$ cat src/rtl/bus512ton.sv
// -----------------------------------------------------------------------------
// bus512ton -- wide-to-narrow bus serializer.
//
// Accepts one IN_WIDTH-bit word at a time and emits it as 2^COUNT slices of
// OUT_WIDTH bits, least-significant slice first, one slice per cycle while the
// downstream side grants blob_dout_rdy. The next wide word may load on the
// same cycle the final slice of the current word leaves, so back-to-back words
// stream with no bubble. The end-of-packet qualifier rides only on the last
// slice of the word that carried it.
//
// Parameters
//   IN_WIDTH   width of the wide input word (must equal OUT_WIDTH * 2^COUNT)
//   OUT_WIDTH  width of each emitted slice
//   COUNT      phase counter width; slices per word = 2^COUNT
//
// Ports
//   clk            rising-edge clock
//   rst            asynchronous, active-high reset
//   blob_din       wide data word
//   blob_din_rdy   high when a wide word can be accepted this cycle
//   blob_din_en    wide-word strobe (ignored while blob_din_rdy is low)
//   blob_din_eop   end-of-packet qualifier, sampled with blob_din_en
//   blob_dout      current narrow slice (0 while idle)
//   blob_dout_rdy  downstream permission to emit this cycle
//   blob_dout_en   slice-valid strobe
//   blob_dout_eop  marks the last slice of a packet
// -----------------------------------------------------------------------------
module bus512ton #(
  parameter int IN_WIDTH  = 512,
  parameter int OUT_WIDTH = 32,
  parameter int COUNT     = 4
) (
  input  logic                 clk,
  input  logic                 rst,
  input  logic [IN_WIDTH-1:0]  blob_din,
  output logic                 blob_din_rdy,
  input  logic                 blob_din_en,
  input  logic                 blob_din_eop,
  output logic [OUT_WIDTH-1:0] blob_dout,
  input  logic                 blob_dout_rdy,
  output logic                 blob_dout_en,
  output logic                 blob_dout_eop
);

  // EMPTY: nothing held. SHIFT: a word is held and being sliced out.
  typedef enum logic {
    EMPTY = 1'b0,
    SHIFT = 1'b1
  } state_t;

  state_t               state;
  state_t               state_nxt;
  logic [COUNT-1:0]     phase;
  logic [IN_WIDTH-1:0]  data_q;
  logic                 eop_q;

  logic                 last_slice;
  logic                 accept;

  assign last_slice = &phase;
  assign accept     = blob_din_en & blob_din_rdy;

  // ---------------------------------------------------------------------------
  // State register
  // ---------------------------------------------------------------------------
  // NOTE: sequential state uses non-blocking assignments so every flop samples
  // the pre-edge values, independent of process evaluation order.
  always_ff @(posedge clk or posedge rst) begin
    if (rst) state <= EMPTY;
    else     state <= state_nxt;
  end

  // ---------------------------------------------------------------------------
  // Next-state logic
  // ---------------------------------------------------------------------------
  // NOTE: state_nxt defaults to the current state before the case so every path
  // assigns it and no latch is inferred.
  always_comb begin
    state_nxt = state;
    unique case (state)
      EMPTY: if (blob_din_en) state_nxt = SHIFT;
      SHIFT: begin
        // A load on the final slice keeps us in SHIFT with no idle cycle.
        if (accept)                             state_nxt = SHIFT;
        else if (blob_dout_rdy && last_slice)   state_nxt = EMPTY;
      end
      default: state_nxt = EMPTY;
    endcase
  end

  // ---------------------------------------------------------------------------
  // Output logic
  // ---------------------------------------------------------------------------
  always_comb begin
    blob_din_rdy  = 1'b1;
    blob_dout_en  = 1'b0;
    blob_dout_eop = 1'b0;
    blob_dout     = '0;
    if (state == SHIFT) begin
      // Ready again only as the last slice is leaving, so the new word
      // replaces it on the same edge.
      blob_din_rdy  = blob_dout_rdy & last_slice;
      blob_dout_en  = blob_dout_rdy;
      blob_dout_eop = blob_dout_rdy & eop_q & last_slice;
      blob_dout     = data_q[phase*OUT_WIDTH +: OUT_WIDTH];
    end
  end

  // ---------------------------------------------------------------------------
  // Datapath: holding register, eop flag and slice phase
  // ---------------------------------------------------------------------------
  // NOTE: the wide holding register is reset along with the control state so
  // the block comes out of reset in a completely defined condition; a fresh
  // load always overwrites it before any slice is shown.
  always_ff @(posedge clk or posedge rst) begin
    if (rst) begin
      data_q <= '0;
      eop_q  <= 1'b0;
      phase  <= '0;
    end else if (accept) begin
      data_q <= blob_din;
      eop_q  <= blob_din_eop;
      phase  <= '0;
    end else if (blob_dout_en) begin
      // Wraps naturally from all-ones to zero as the word finishes.
      phase  <= phase + 1'b1;
    end
  end

endmodule

$ cat config.mk
export PLATFORM = ihp-sg13g2
export DESIGN_NAME = bus512ton
export DESIGN_NICKNAME = d
export VERILOG_FILES = /design/src/rtl/bus512ton.sv
export SDC_FILE = /design/constraint.sdc
export NUM_CORES = 1
export LEC_CHECK = 0
export BUFFER_PORTS_ARGS = -buffer_cell sg13g2_buf_2
export CORE_MARGIN = 20
export CORE_UTILIZATION = 30
export CTS_CLUSTER_SIZE = 8
export DETAILED_ROUTE_END_ITERATION = 10
export GPL_TIMING_DRIVEN = 0
export PLACE_DENSITY = 0.46
export SLEW_MARGIN = 20
export SYNTH_ARGS = -nofsm -noshare
export SYNTH_HDL_FRONTEND = slang
export SYNTH_SLANG_ARGS = --single-unit
$ cat constraint.sdc
create_clock -name clk -period 12.1 [get_ports clk]
set_input_delay 2.42 -clock clk [delete_from_list [all_inputs] [get_ports clk]]
set_output_delay 2.42 -clock clk [all_outputs]
set_load 0.01 [all_outputs]
Word-level counts from Yosys, hierarchy flattened
Cells that the tools add are included.
Widths: inputs -> output; s select.
{"block": "op_classes", "add_sub_neg": 1, "shifts": 1, "muxes": 10, "bitwise_logic": 5, "n_reduce_logical": 3}
{"cell": "$shiftx 512x10->32", "count": 1}
{"cell": "$mux 32", "count": 1}
{"cell": "$mux 4", "count": 2}
{"cell": "$mux 1", "count": 6}
{"cell": "$add 4x1->4 const B", "count": 1}
{"cell": "$and 1x1->1", "count": 4}
{"cell": "$reduce_and 4->1", "count": 1}
{"cell": "$pmux 1 s2", "count": 1}
{"cell": "$reduce_bool 2->1", "count": 1}
{"cell": "$logic_and 1x1->1", "count": 1}
{"cell": "$not 1->1", "count": 1}
{"block": "word_totals", "word_cells": 24, "register_bits": 518, "out_inout_bits": 35, "input_bits": 517}

Logic depth before layout (Yosys ltp)
Gate-level depths: netlist of the first run.
{"block": "logic_depth", "depth_word": 6, "depth_mapped": 9, "mapped_depth_nobuf": 5}

Worst setup path before layout of the first run
OpenSTA, ideal clock, no wires.
{"block": "synth_timing", "path_kind": "input to output", "startpoint": "input port blob_dout_rdy", "endpoint": "output port blob_din_rdy", "required_time_ns": 9.680, "setup_slack_ns": 7.015, "path_stages": 2, "t_arrival_ns": 2.665, "path_buffers": 0, "cell_sequence": "nand3_1 o21ai_1"}
{"block": "synth_between", "elab_chain_len": 2}
{"item": "start, declared", "line_no": "40", "rtl": "input logic blob_dout_rdy,"}
{"item": "$and 1x1->1", "line_no": "102", "rtl": "blob_din_rdy = blob_dout_rdy & last_slice;"}
{"item": "$mux 1", "line_no": "99", "rtl": "if (state == SHIFT) begin"}
{"item": "end, declared", "line_no": "36", "rtl": "output logic blob_din_rdy,"}
Every way passes these cells.

Final worst setup path of the first run
{"block": "layout_timing", "startpoint": "register phase[0]", "endpoint": "output port blob_dout[6]"}
{"block": "layout_between", "elab_chain_len": 2}
{"item": "start, declared", "line_no": "53", "rtl": "logic [COUNT-1:0] phase;"}
{"item": "start signal, assigned", "line_no": "126", "rtl": "phase <= phase + 1'b1;"}
{"item": "$shiftx 512x10->32", "line_no": "105", "rtl": "blob_dout = data_q[phase*OUT_WIDTH +: OUT_WIDTH];"}
{"item": "$mux 32", "line_no": "99"}
{"item": "end, declared", "line_no": "39", "rtl": "output logic [OUT_WIDTH-1:0] blob_dout,"}
Every way passes these cells.

==> results by group, run 1 <==
Drt
  • Via count of the routed design: 15.73k
  • Wire length reported by the detailed router: 141,300 µm
  • Vias per cell: 6.455
  • Post-DR wirelength/cell: 57.97 µm
  • Remaining antenna violation count after routing: 0
  • First-pass iteration count of the detailed router: 4
  • Starting DRC count in detailed routing: 577
  • DRC violations left: 0

Timing
  • PnR worst setup slack: 6.704 ns
  • RSZ-0062 raised after global routing: no
  • Total Neg Setup Slack: 0 ns
  • Max-slew violation total from the final report: 0
  • Relative max-transition margin: 75.97%
  • Final hold violation count: 0
  • Transition at the pin with the smallest max-transition slack: 0.6025 ns
  • Maximum clock rate: 0.1853 GHz
  • Part of the cycle the worst path needs: 44.59%
  • Worst setup skew after layout: 0.02735 ns
  • Minimum clock period after layout: 5.396 ns
  • WHS: 0.3129 ns
  • Final setup vio count: 0
  • Number of max-fanout violations in the final report: 1

Clock network
  • Hold_buf cts: 0
  • Clk sinks: 518
  • Clock Tree Buf Depth: 3
  • Clock latency of the later-clocked register in the worst-skew pair: 0.35 ns
  • Level count of the clock H-tree: 4
  • Clock root cell: sg13g2_buf_16
  • Resized cells post-CTS: 0
  • Post-CTS Setup Repair Bufs: 0
  • Number of CTS-inserted buffers: 82
  • Clock Pin Slew Worst Setup and Hold Paths: 0.03 ns
  • CTS tree: built

Worst setup path
  • Worst setup path endpoint: blob_dout[6]
  • Worst reg2reg setup slack: 9.75 ns
  • Delay of the slowest cell on the worst path: 0.41 ns
  • Crit-path cells: buf_4 -> buf_4 -> buf_1 -> buf_8 -> buf_1 -> buf_4 -> buf_1 -> mux4_1 -> a22oi_1 -> o21ai_1 -> buf_2
  • R2R cell count: 12
  • Worst setup path startpoint: phase[0]$_DFFE_PP0P_
  • Critical path class: flip-flop to output pin
  • Buffers plus inverters on the worst setup path: 8
  • Largest driver fanout on the critical path: 8
  • Critical path data arrival time: 2.98 ns
  • Worst r2r dst: data_q[294]$_DFFE_PP0P_
  • Worst setup SP type: flip-flop
  • Top delay family on crit path: buffers and inverters
  • Cell type of the slowest stage on the worst timing path: sg13g2_buf_1
  • Critical path depth in cells: 11
  • Endpoint class of the critical path: output pin
  • Start of the worst register-to-register path: phase[1]$_DFFE_PP0P_
  • Data required time at the worst endpoint: 9.68 ns

Place
  • Count of buffers inserted at the top-level ports: 551
  • Placement-stage worst setup slack: 6.732 ns
  • RePlAce Congestion: 0.5807
  • HPWL reported at the end of detailed placement: 117,800 µm

Logic synthesis
  • Fraction of post-synthesis cell area in the top cell type by area: 57.66%
  • Sequential-to-total area share from yosys stat: 57.66%
  • Largest cells by area after synthesis: sg13g2_dfrbpq_1 (58%), sg13g2_mux2_1 (26%), sg13g2_mux4_1 (5.5%)
  • Portion of netlist area occupied by mux cells: 32.01%
  • Post-synthesis sequential element count: 518
  • Synth Area per Inst: 27.54 µm²
  • Post-synthesis simple-gate area fraction: 3.595%
  • Ys Warns: 1
  • Library cells used by synthesis: 23
  • Compound-cell area share of the yosys netlist: 1.510%
  • Leading cell types by count after synthesis: sg13g2_mux2_1 (642), sg13g2_dfrbpq_1 (518), sg13g2_nor2_1 (129)
  • Summed instance area of the synthesized netlist: 44,010 µm²
  • Post-synth top area cell: sg13g2_dfrbpq_1
  • Syn nets: 2,115
  • Post-Syn Instances: 1,598
  • Most used standard cell by instance count after synthesis: sg13g2_mux2_1
  • Dominant combinational cell family by area after synthesis: multiplexers
  • Most used flip-flop cell after synthesis: sg13g2_dfrbpq_1
  • XOR/XNOR Fraction of Synth Area: 0.06597%

Run
  • Number of max-capacitance violations reported: 0

Floorplan
  • Die height: 423.0 µm
  • Number of tapcells: 0
  • Core box area: 144,600 µm²
  • Initial standard-cell utilization of the core: 30.43%
  • Area of the die: 178,900 µm²
  • Number of rows created at floorplan: 100
  • # IOs: 552
  • Horizontal die dimension: 423.0 µm

Layout
  • Share of post-route cells with drive strength above 1: 30.04%
  • Filler Cell Count: 8,681
  • Area growth from synthesis to layout: 24.51%
  • Area of all sequential standard cells: 25,380 µm²
  • Area taken by multi-input logic gates: 16,360 µm²
  • Number of nets in the finished design: 2,940
  • Number of antenna cells inserted: 0

GRT
  • Global-route wire length before repair: 186,700 µm
  • Number of antenna violations at the first check in global routing: 2
  • Total gr overflow: 0
  • Number of global-route vias before repair: 18.43k
  • Global-route total usage across every layer: 10.04%
  • Largest net degree at the start of global routing: 17

Power and ir drop
  • Pwr/cell area: 135.3 nW/µm²
  • Leakage power: 6067 nW
  • Peak supply drop: 1248 µV

Hold path
  • Count of cells along the worst hold path: 1
  • Type of the worst min-delay path: flip-flop to flip-flop

Outcome
  • Failing checks: fanout limit
  • Status: complete, but fails checks
==> power breakdown <==
| part | internal [W] | switching [W] |
|---|---|---|
| Combinational | 0.00107 | 0.000876 |
| Sequential | 0.00345 | 0.000273 |
| Clock | 0.00116 | 0.000574 |
| Total | 0.00568 | 0.00172 |
==> routing by layer <==
metal | vias up | routed length (µm) | global-route usage (%)
Metal5 | - | 62 | 0
Metal3 | 113 | 69520 | 18.02
Metal1 | 8012 | - | -
Metal2 | 7599 | 70280 | 22.50
Metal4 | 8 | 1414 | 0
==> worst min-delay path by stage <==
stage	startpoint	slack, ns	end
after floorplan	data_q[299]$_DFFE_PP0P_	0.30	data_q[299]$_DFFE_PP0P_
after global placement	data_q[381]$_DFFE_PP0P_	0.31	data_q[381]$_DFFE_PP0P_
after detailed placement	data_q[137]$_DFFE_PP0P_	0.31	data_q[137]$_DFFE_PP0P_
after CTS	data_q[327]$_DFFE_PP0P_	0.32	data_q[327]$_DFFE_PP0P_
after global routing	data_q[333]$_DFFE_PP0P_	0.32	data_q[333]$_DFFE_PP0P_
final	data_q[26]$_DFFE_PP0P_	0.31	data_q[26]$_DFFE_PP0P_
==> worst register-to-register path, stage delays in order, from the launching register on <==
cell	delay [ns]
sg13g2_dfrbpq_1	0.18
sg13g2_buf_8	0.08
sg13g2_buf_1	0.16
sg13g2_nand3_1	0.07
sg13g2_o21ai_1	0.10
sg13g2_nand2_1	0.07
sg13g2_buf_4	0.14
sg13g2_buf_16	0.11
sg13g2_buf_16	0.08
sg13g2_buf_1	0.45
sg13g2_buf_16	0.21
sg13g2_buf_1	0.33
sg13g2_mux2_1	0.25
==> cell usage in the layout (no fill, tap or decap), types with 3 or more instances in the layout <==
master / count
sg13g2_buf_1: 228
sg13g2_nand2_1: 5
sg13g2_buf_2: 565
sg13g2_o21ai_1: 35
sg13g2_buf_16: 113
sg13g2_mux2_1: 642
sg13g2_mux4_1: 64
sg13g2_a22oi_1: 32
sg13g2_nand2b_1: 5
sg13g2_buf_8: 40
sg13g2_dfrbpq_1: 518
sg13g2_nor2_1: 129
sg13g2_or4_1: 32
sg13g2_buf_4: 12
sg13g2_inv_1: 4
sg13g2_nand3_1: 3
==> sequential cells by signal, indices dropped and copies added, names as in the netlist <==
name / flops
state: 1
data_q: 512
eop_q: 1
phase: 4
==> metrics by stage <==
| stage | total power [W] | util [%] | cells | cell area, µm² |
|---|---|---|---|---|
| detailed placement | 0.005729 | 34.84 | 2339 | 50390 |
| global route | 0.007737 | 37.89 | 2437 | 54790 |
| floorplan | 0.005000 | - | 1598 | 44010 |
| global placement | 0.005766 | 33.89 | 2149 | 49010 |
| CTS | 0.007477 | 37.89 | 2437 | 54790 |
| finish | 0.007413 | 37.89 | 2437 | 54790 |
==> area by class of cell <==
type | count | area share, %
Timing Repair Buffer | 741 | 11.64
Inverter | 4 | 0.03974
Multi-Input combinational cell | 956 | 29.87
Buffer | 120 | 4.099
Clock buffer | 97 | 8.030
Sequential cell | 518 | 46.31
Clock inverter | 1 | 0.01325
==> cell families after synthesis <==
kind of cell | Yosys count
AOI/OAI and AO/OA | 67
xor gates and xnor gates | 2
buffers and inverters | 124
DFF | 518
muxes | 706
and+or+nand+nor | 181
Power figures use the tool's default switching activity.
==> inputs of run 2 (changes only) <==
==> constraint.sdc (replaced) <==
create_clock -name clk -period 5.25 [get_ports clk]
set_input_delay 1.05 -clock clk [delete_from_list [all_inputs] [get_ports clk]]
set_output_delay 1.05 -clock clk [all_outputs]
set_load 0.01 [all_outputs]
==> run 2 against run 1 <==
Against the previous run:
- the flow still finishes with violations (fanout limit)
- sequential share of layout area hardly changed
- combinational power is 130% higher
- highest routed layer unchanged
- wire length hardly changed
- first-iteration DRC count is 7.8% higher
- worst hold slack better by 0.00076 ns
- clock-buffer cell count stayed put
- sequential cell count stayed put
- critical path depth stayed put
- sequential power is 130% higher
- cell count hardly changed
- utilization hardly changed
==> results by group, run 2 (synthesis gave the netlist of run 1 again) <==
Outcome
  • Status: complete, but fails checks (unchanged)
  • Failing checks: fanout limit (unchanged)

Layout
  • Top register by number of flip-flops: data_q (unchanged)
  • Most used cells in the layout excluding fill and tap cells: sg13g2_mux2_1 (642), sg13g2_buf_2 (565), sg13g2_dfrbpq_1 (518) (unchanged)
  • Number of flip-flops under the largest register name: 512 (unchanged)
  • Most frequent standard cell in the layout excluding fill and tap cells: sg13g2_mux2_1 (unchanged)
  • Filler Cell Count: 8,628 (was 8,681)
  • Share of post-route cells with drive strength above 1: 30.05% (was 30.04%)
  • Area growth from synthesis to layout: 24.55% (was 24.51%)
  • Leading registers by flop count: data_q: 512 flops, phase: 4 flops (unchanged)
  • Fraction of the core area covered by cells at the end of the flow: 37.90% (was 37.89%)
  • Number of nets in the finished design: 2,942 (was 2,940)
  • Number of antenna cells inserted: 0 (unchanged)

Clock network
  • CTS tree: built (unchanged)
  • Clock Tree Buf Depth: 3 (unchanged)
  • Clock Pin Slew Worst Setup and Hold Paths: 0.03 ns (about the same)
  • Clock root cell: sg13g2_buf_16 (unchanged)
  • Resized cells post-CTS: 0 (unchanged)
  • Clock latency of the later-clocked register in the worst-skew pair: 0.34 ns (was 0.35 ns)
  • Clk sinks: 518 (unchanged)
  • Post-CTS Setup Repair Bufs: 0 (unchanged)
  • Hold_buf cts: 0 (unchanged)
  • Level count of the clock H-tree: 4 (unchanged)
  • Number of CTS-inserted buffers: 82 (unchanged)

Worst setup path
  • Critical path depth in cells: 11 (unchanged)
  • Worst setup path endpoint: blob_dout[21] (was blob_dout[6])
  • Start of the worst register-to-register path: phase[1]$_DFFE_PP0P_ (unchanged)
  • Cell type of the slowest stage on the worst timing path: sg13g2_buf_1 (unchanged)
  • Data required time at the worst endpoint: 4.20 ns (was 9.68 ns)
  • Worst reg2reg setup slack: 2.86 ns (was 9.75 ns)
  • Buffers plus inverters on the worst setup path: 8 (unchanged)
  • Worst setup path startpoint: phase[0]$_DFFE_PP0P_ (unchanged)
  • Endpoint class of the critical path: output pin (unchanged)
  • Critical path data arrival time: 2.96 ns (was 2.98 ns)
  • Critical path class: flip-flop to output pin (unchanged)
  • Top delay family on crit path: buffers and inverters (unchanged)
  • Worst setup SP type: flip-flop (unchanged)
  • R2R cell count: 12 (unchanged)
  • Largest driver fanout on the critical path: 8 (unchanged)
  • Crit-path cells: buf_4 -> buf_4 -> buf_1 -> buf_8 -> buf_1 -> buf_4 -> buf_1 -> mux4_1 -> a22oi_1 -> o21ai_1 -> buf_2 (unchanged)
  • Delay of the slowest cell on the worst path: 0.41 ns (about the same)
  • Worst r2r dst: data_q[293]$_DFFE_PP0P_ (was data_q[294]$_DFFE_PP0P_)

Place
  • RePlAce Congestion: 0.5820 (was 0.5807)
  • HPWL reported at the end of detailed placement: 117,500 µm (was 117,800 µm)
  • Count of buffers inserted at the top-level ports: 551 (unchanged)
  • Placement-stage worst setup slack: 1.450 ns (was 6.732 ns)

Timing
  • PnR worst setup slack: 1.237 ns (was 6.704 ns)
  • Transition at the pin with the smallest max-transition slack: 0.6277 ns (was 0.6025 ns)
  • Number of max-fanout violations in the final report: 1 (unchanged)
  • Maximum clock rate: 0.2492 GHz
  • Worst setup skew after layout: 0.009217 ns (was 0.02735 ns)
  • Max-slew violation total from the final report: 0 (unchanged)
  • Final setup vio count: 0 (unchanged)
  • Final hold violation count: 0 (unchanged)
  • RSZ-0062 raised after global routing: no (unchanged)
  • Part of the cycle the worst path needs: 76.44%
  • Minimum clock period after layout: 4.013 ns
  • Relative max-transition margin: 74.97% (was 75.97%)
  • Total Neg Setup Slack: 0 ns (unchanged)

Power and ir drop
  • Pwr/cell area: 311.7 nW/µm² (was 135.3 nW/µm²)
  • Leakage power: 6075 nW (was 6067 nW)
  • Total power consumption of the routed design: 0.01708 W (was 0.007413 W)
  • Peak supply drop: 3411 µV (was 1248 µV)

GRT
  • Global-route wire length before repair: 186,700 µm (about the same)
  • Largest net degree at the start of global routing: 17 (unchanged)
  • Number of global-route vias before repair: 18.39k (was 18.43k)
  • Total gr overflow: 0 (unchanged)
  • Global-route total usage across every layer: 10.05% (was 10.04%)
  • Number of antenna violations at the first check in global routing: 2 (unchanged)

Drt
  • DR WL Metal4: 2024 µm (was 1414 µm)
  • Vias per cell: 6.483 (was 6.455)
  • Via count of the routed design: 15.81k (was 15.73k)
  • First-pass iteration count of the detailed router: 4 (unchanged)
  • DRC violations left: 0 (unchanged)
  • Remaining antenna violation count after routing: 0 (unchanged)
  • Total routed wire length on the Metal2 layer: 69,980 µm (was 70,280 µm)
  • Post-DR wirelength/cell: 57.88 µm (was 57.97 µm)
  • Wire length reported by the detailed router: 141,200 µm (was 141,300 µm)
  • WL Metal3: 69,010 µm (was 69,520 µm)
  • Starting DRC count in detailed routing: 622 (was 577)

Floorplan
  • Core box area: 144,600 µm² (unchanged)
  • Horizontal die dimension: 423.0 µm (unchanged)
  • Number of tapcells: 0 (unchanged)
  • Area of the die: 178,900 µm² (unchanged)
  • Initial standard-cell utilization of the core: 30.43% (unchanged)
  • Number of rows created at floorplan: 100 (unchanged)
  • Die height: 423.0 µm (unchanged)
  • # IOs: 552 (unchanged)

Hold path
  • Type of the worst min-delay path: flip-flop to flip-flop (unchanged)

Run
  • Number of max-capacitance violations reported: 0 (unchanged)
[run 2: cell count changes in the layout (fill, tap and decap cells not counted), sizes merged]
cell	previous run	this run
buf	958	960
[run 2: layout make-up]
| class | count | area [µm²] | area share [%] |
|---|---|---|---|
| Sequential cell | 518 | 25380 | 46.30 |
| Multi-Input combinational cell | 956 | 16360 | 29.85 |
| Timing Repair Buffer | 743 | 6392 | 11.66 |
| Clock buffer | 97 | 4400 | 8.027 |
| Buffer | 120 | 2246 | 4.098 |
| Inverter | 4 | 27.22 | 0.04965 |
| Clock inverter | 1 | 7.258 | 0.01324 |
[run 2: metrics by stage]
step	area, µm²	cells	hold slack, ns
2_1_floorplan	44010	1598	0.2987
3_3_place_gp	49010	2149	0.3082
3_5_place_dp	50410	2341	0.3093
4_1_cts	54810	2439	0.3166
5_1_grt	54810	2439	0.3216
6_report	54810	2439	0.3136
[run 2: worst min path at each step]
stage                       startpoint                      end  slack [ns]  cells after the start
4_1_cts        data_q[330]$_DFFE_PP0P_  data_q[330]$_DFFE_PP0P_        0.32                      1
2_1_floorplan  data_q[299]$_DFFE_PP0P_  data_q[299]$_DFFE_PP0P_        0.30                      1
6_report       data_q[276]$_DFFE_PP0P_  data_q[276]$_DFFE_PP0P_        0.31                      1
3_5_place_dp   data_q[215]$_DFFE_PP0P_  data_q[215]$_DFFE_PP0P_        0.31                      1
5_1_grt        data_q[360]$_DFFE_PP0P_  data_q[360]$_DFFE_PP0P_        0.32                      1
3_3_place_gp   data_q[478]$_DFFE_PP0P_  data_q[478]$_DFFE_PP0P_        0.31                      1
[run 2: per-layer routing]
metal	part of all wire (%)	vias up	GRT usage (%)
Metal1	-	8044	-
Metal5	0.11	-	0
Metal4	1.4	6	0.02566
Metal3	49	148	17.95
Metal2	50	7615	22.58
[run 2: where the power goes]
part / total (W) / switching, W / internal, W
combinational: 0.00450 / 0.00202 / 0.00248
sequential: 0.00857 / 0.000629 / 0.00794
clock: 0.00401 / 0.00133 / 0.00268
total: 0.0171 / 0.00398 / 0.0131
==> inputs of run 3 (changes only) <==
==> constraint.sdc (replaced) <==
create_clock -name clk -period 3.9 [get_ports clk]
set_input_delay 0.78 -clock clk [delete_from_list [all_inputs] [get_ports clk]]
set_output_delay 0.78 -clock clk [all_outputs]
set_load 0.01 [all_outputs]
==> run 3 against run 2 <==
Against the previous run:
- the flow still finishes with violations (fanout limit)
- total power is 35% higher
- combinational power is 34% higher
- die area stayed put
- global-route usage hardly changed
- cell area hardly changed
- largest cell class unchanged
==> results by group, run 3 (synthesis gave the netlist of run 1 again) <==
Worst setup path
  • Critical path data arrival time: 2.78 ns (was 2.96 ns)
  • Largest driver fanout on the critical path: 8 (unchanged)
  • Data required time at the worst endpoint: 3.12 ns (was 4.20 ns)
  • Endpoint class of the critical path: output pin (unchanged)
  • Worst setup SP type: flip-flop (unchanged)
  • Critical path class: flip-flop to output pin (unchanged)

Timing
  • Final hold violation count: 0 (unchanged)
  • Relative max-transition margin: 75.07% (was 74.97%)
  • RSZ-0062 raised after global routing: no (unchanged)
  • Transition at the pin with the smallest max-transition slack: 0.6251 ns (was 0.6277 ns)
  • Max-slew violation total from the final report: 0 (unchanged)
  • Part of the cycle the worst path needs: 91.33%
  • Final setup vio count: 0 (unchanged)
  • Minimum clock period after layout: 3.562 ns
  • WHS: 0.3140 ns (was 0.3136 ns)
  • Number of max-fanout violations in the final report: 1 (unchanged)
  • Maximum clock rate: 0.2807 GHz
  • Worst setup skew after layout: 0.009644 ns (was 0.009217 ns)

Layout
  • Leading registers by flop count: data_q: 512 flops, phase: 4 flops (unchanged)
  • Area growth from synthesis to layout: 24.56% (was 24.55%)
  • Top register by number of flip-flops: data_q (unchanged)
  • Fraction of the core area covered by cells at the end of the flow: 37.91% (was 37.90%)
  • Count of placed standard cells in the final layout, fillers left out: 2,439 (unchanged)
  • Number of antenna cells inserted: 0 (unchanged)
  • Number of flip-flops under the largest register name: 512 (unchanged)
  • Post-route design area: 54,820 µm² (was 54,810 µm²)
  • Most frequent standard cell in the layout excluding fill and tap cells: sg13g2_mux2_1 (unchanged)
  • Number of nets in the finished design: 2,942 (unchanged)
  • Filler Cell Count: 8,626 (was 8,628)
  • Most used cells in the layout excluding fill and tap cells: sg13g2_mux2_1 (642), sg13g2_buf_2 (568), sg13g2_dfrbpq_1 (518) (was sg13g2_mux2_1 (642), sg13g2_buf_2 (565), sg13g2_dfrbpq_1 (518))
  • Share of post-route cells with drive strength above 1: 30.18% (was 30.05%)

Clock network
  • Clock Tree Buf Depth: 3 (unchanged)
  • Number of CTS-inserted buffers: 82 (unchanged)
  • Post-CTS Setup Repair Bufs: 0 (unchanged)
  • Level count of the clock H-tree: 4 (unchanged)
  • Clk sinks: 518 (unchanged)
  • Resized cells post-CTS: 3 (was 0)
  • Clock Pin Slew Worst Setup and Hold Paths: 0.03 ns (about the same)
  • Clock latency of the later-clocked register in the worst-skew pair: 0.34 ns (about the same)
  • CTS tree: built (unchanged)
  • Hold_buf cts: 0 (unchanged)
  • Clock root cell: sg13g2_buf_16 (unchanged)

Drt
  • Post-DR wirelength/cell: 57.87 µm (was 57.88 µm)
  • Wire length reported by the detailed router: 141,100 µm (was 141,200 µm)
  • Vias per cell: 6.491 (was 6.483)
  • Starting DRC count in detailed routing: 622 (unchanged)
  • Remaining antenna violation count after routing: 0 (unchanged)
  • Via count of the routed design: 15.83k (was 15.81k)
  • DRC violations left: 0 (unchanged)
  • First-pass iteration count of the detailed router: 4 (unchanged)

Floorplan
  • Number of tapcells: 0 (unchanged)
  • Horizontal die dimension: 423.0 µm (unchanged)
  • Die height: 423.0 µm (unchanged)
  • Core box area: 144,600 µm² (unchanged)
  • # IOs: 552 (unchanged)
  • Area of the die: 178,900 µm² (unchanged)
  • Number of rows created at floorplan: 100 (unchanged)
  • Initial standard-cell utilization of the core: 30.43% (unchanged)

Power and ir drop
  • Clock network power share: 23.5% (about the same)
  • Sw Share: 23.28% (was 23.27%)
  • Leakage power: 6075 nW (about the same)
  • Power Internal: 0.01763 W (was 0.01310 W)
  • Peak supply drop: 4584 µV (was 3411 µV)
  • Total power consumption of the routed design: 0.02299 W (was 0.01708 W)
  • Switching Power: 0.005352 W (was 0.003976 W)
  • Pwr/cell area: 419.4 nW/µm² (was 311.7 nW/µm²)
  • Proportion of power drawn by flip-flops and latches: 50.2% (about the same)
  • Part of the total power dissipated in combinational logic: 26.3% (about the same)

GRT
  • Global-route wire length before repair: 186,800 µm (was 186,700 µm)
  • Number of antenna violations at the first check in global routing: 2 (unchanged)
  • Total gr overflow: 0 (unchanged)
  • Global-route total usage across every layer: 10.05% (about the same)
  • Number of global-route vias before repair: 18.38k (was 18.39k)
  • Largest net degree at the start of global routing: 17 (unchanged)

Outcome
  • Failing checks: fanout limit (unchanged)
  • Status: complete, but fails checks (unchanged)

Place
  • Count of buffers inserted at the top-level ports: 551 (unchanged)
  • HPWL reported at the end of detailed placement: 117,500 µm (unchanged)
  • Placed inst area: 50,410 µm² (unchanged)
  • Total placed cells including tap cells: 2,341 (unchanged)
  • RePlAce Congestion: 0.5820 (unchanged)

Run
  • Number of max-capacitance violations reported: 0 (unchanged)

Hold path
  • Type of the worst min-delay path: flip-flop to flip-flop (unchanged)
==> run 3: cell types whose count changed in the layout (fill, tap and decap cells not counted) <==
cell	delta
sg13g2_buf_1	-3
sg13g2_buf_2	+3
==> run 3: worst paths after layout <==
check	end	startpoint	slack (ns)	depth (start not counted)
setup / recovery	blob_dout[4]	phase[0]$_DFFE_PP0P_	0.34	11
hold / removal	data_q[276]$_DFFE_PP0P_	data_q[276]$_DFFE_PP0P_	0.31	1
setup reg to reg	data_q[293]$_DFFE_PP0P_	phase[1]$_DFFE_PP0P_	1.52	12
hold reg to reg	data_q[276]$_DFFE_PP0P_	data_q[276]$_DFFE_PP0P_	0.31	1
max in group asynchronous	data_q[137]$_DFFE_PP0P_	rst	1.68	8
min in group asynchronous	data_q[424]$_DFFE_PP0P_	rst	1.08	4
==> run 3: layout make-up <==
| type | instances | area, µm² | area share (%) |
|---|---|---|---|
| Buffer | 120 | 2246 | 4.098 |
| Clock inverter | 1 | 7.258 | 0.01324 |
| Inverter | 4 | 27.22 | 0.04965 |
| Timing Repair Buffer | 743 | 6398 | 11.67 |
| Sequential cell | 518 | 25380 | 46.29 |
| Clock buffer | 97 | 4400 | 8.026 |
| Multi-Input combinational cell | 956 | 16360 | 29.85 |
==> run 3: critical path, cell delays in order, from the launching register on <==
cell	delay [ns]
sg13g2_dfrbpq_1	0.20
sg13g2_buf_4	0.15
sg13g2_buf_4	0.11
sg13g2_buf_1	0.26
sg13g2_buf_8	0.17
sg13g2_buf_1	0.38
sg13g2_buf_2	0.23
sg13g2_buf_1	0.33
sg13g2_mux4_1	0.22
sg13g2_a22oi_1	0.20
sg13g2_o21ai_1	0.08
sg13g2_buf_2	0.11
==> run 3: power groups by stage <==
stage	clock (W)	sequential [W]	combinational, W
floorplan	0	0.0113	0.00395
global placement	0	0.0116	0.00594
detailed placement	0	0.0116	0.00617
CTS	0.00544	0.0115	0.00621
global route	0.00564	0.0117	0.00662
finish	0.00540	0.0115	0.00605
==> run 3: metal layers <==
metal	wire length (µm)	vias to the layer above	global-route usage (%)
Metal5	82	-	0
Metal4	1845	8	0.02566
Metal3	69110	139	17.95
Metal2	70120	7644	22.58
Metal1	-	8040	-
==> run 3: per-stage QoR <==
stage / setup WS, ns / TNS, ns
final: 0.3380 / 0
after global routing: 0.02613 / 0
after CTS: 0.1850 / 0
after detailed placement: 0.3700 / 0
after global placement: -0.6473 / -191.90
after floorplan: 0.6909 / 0
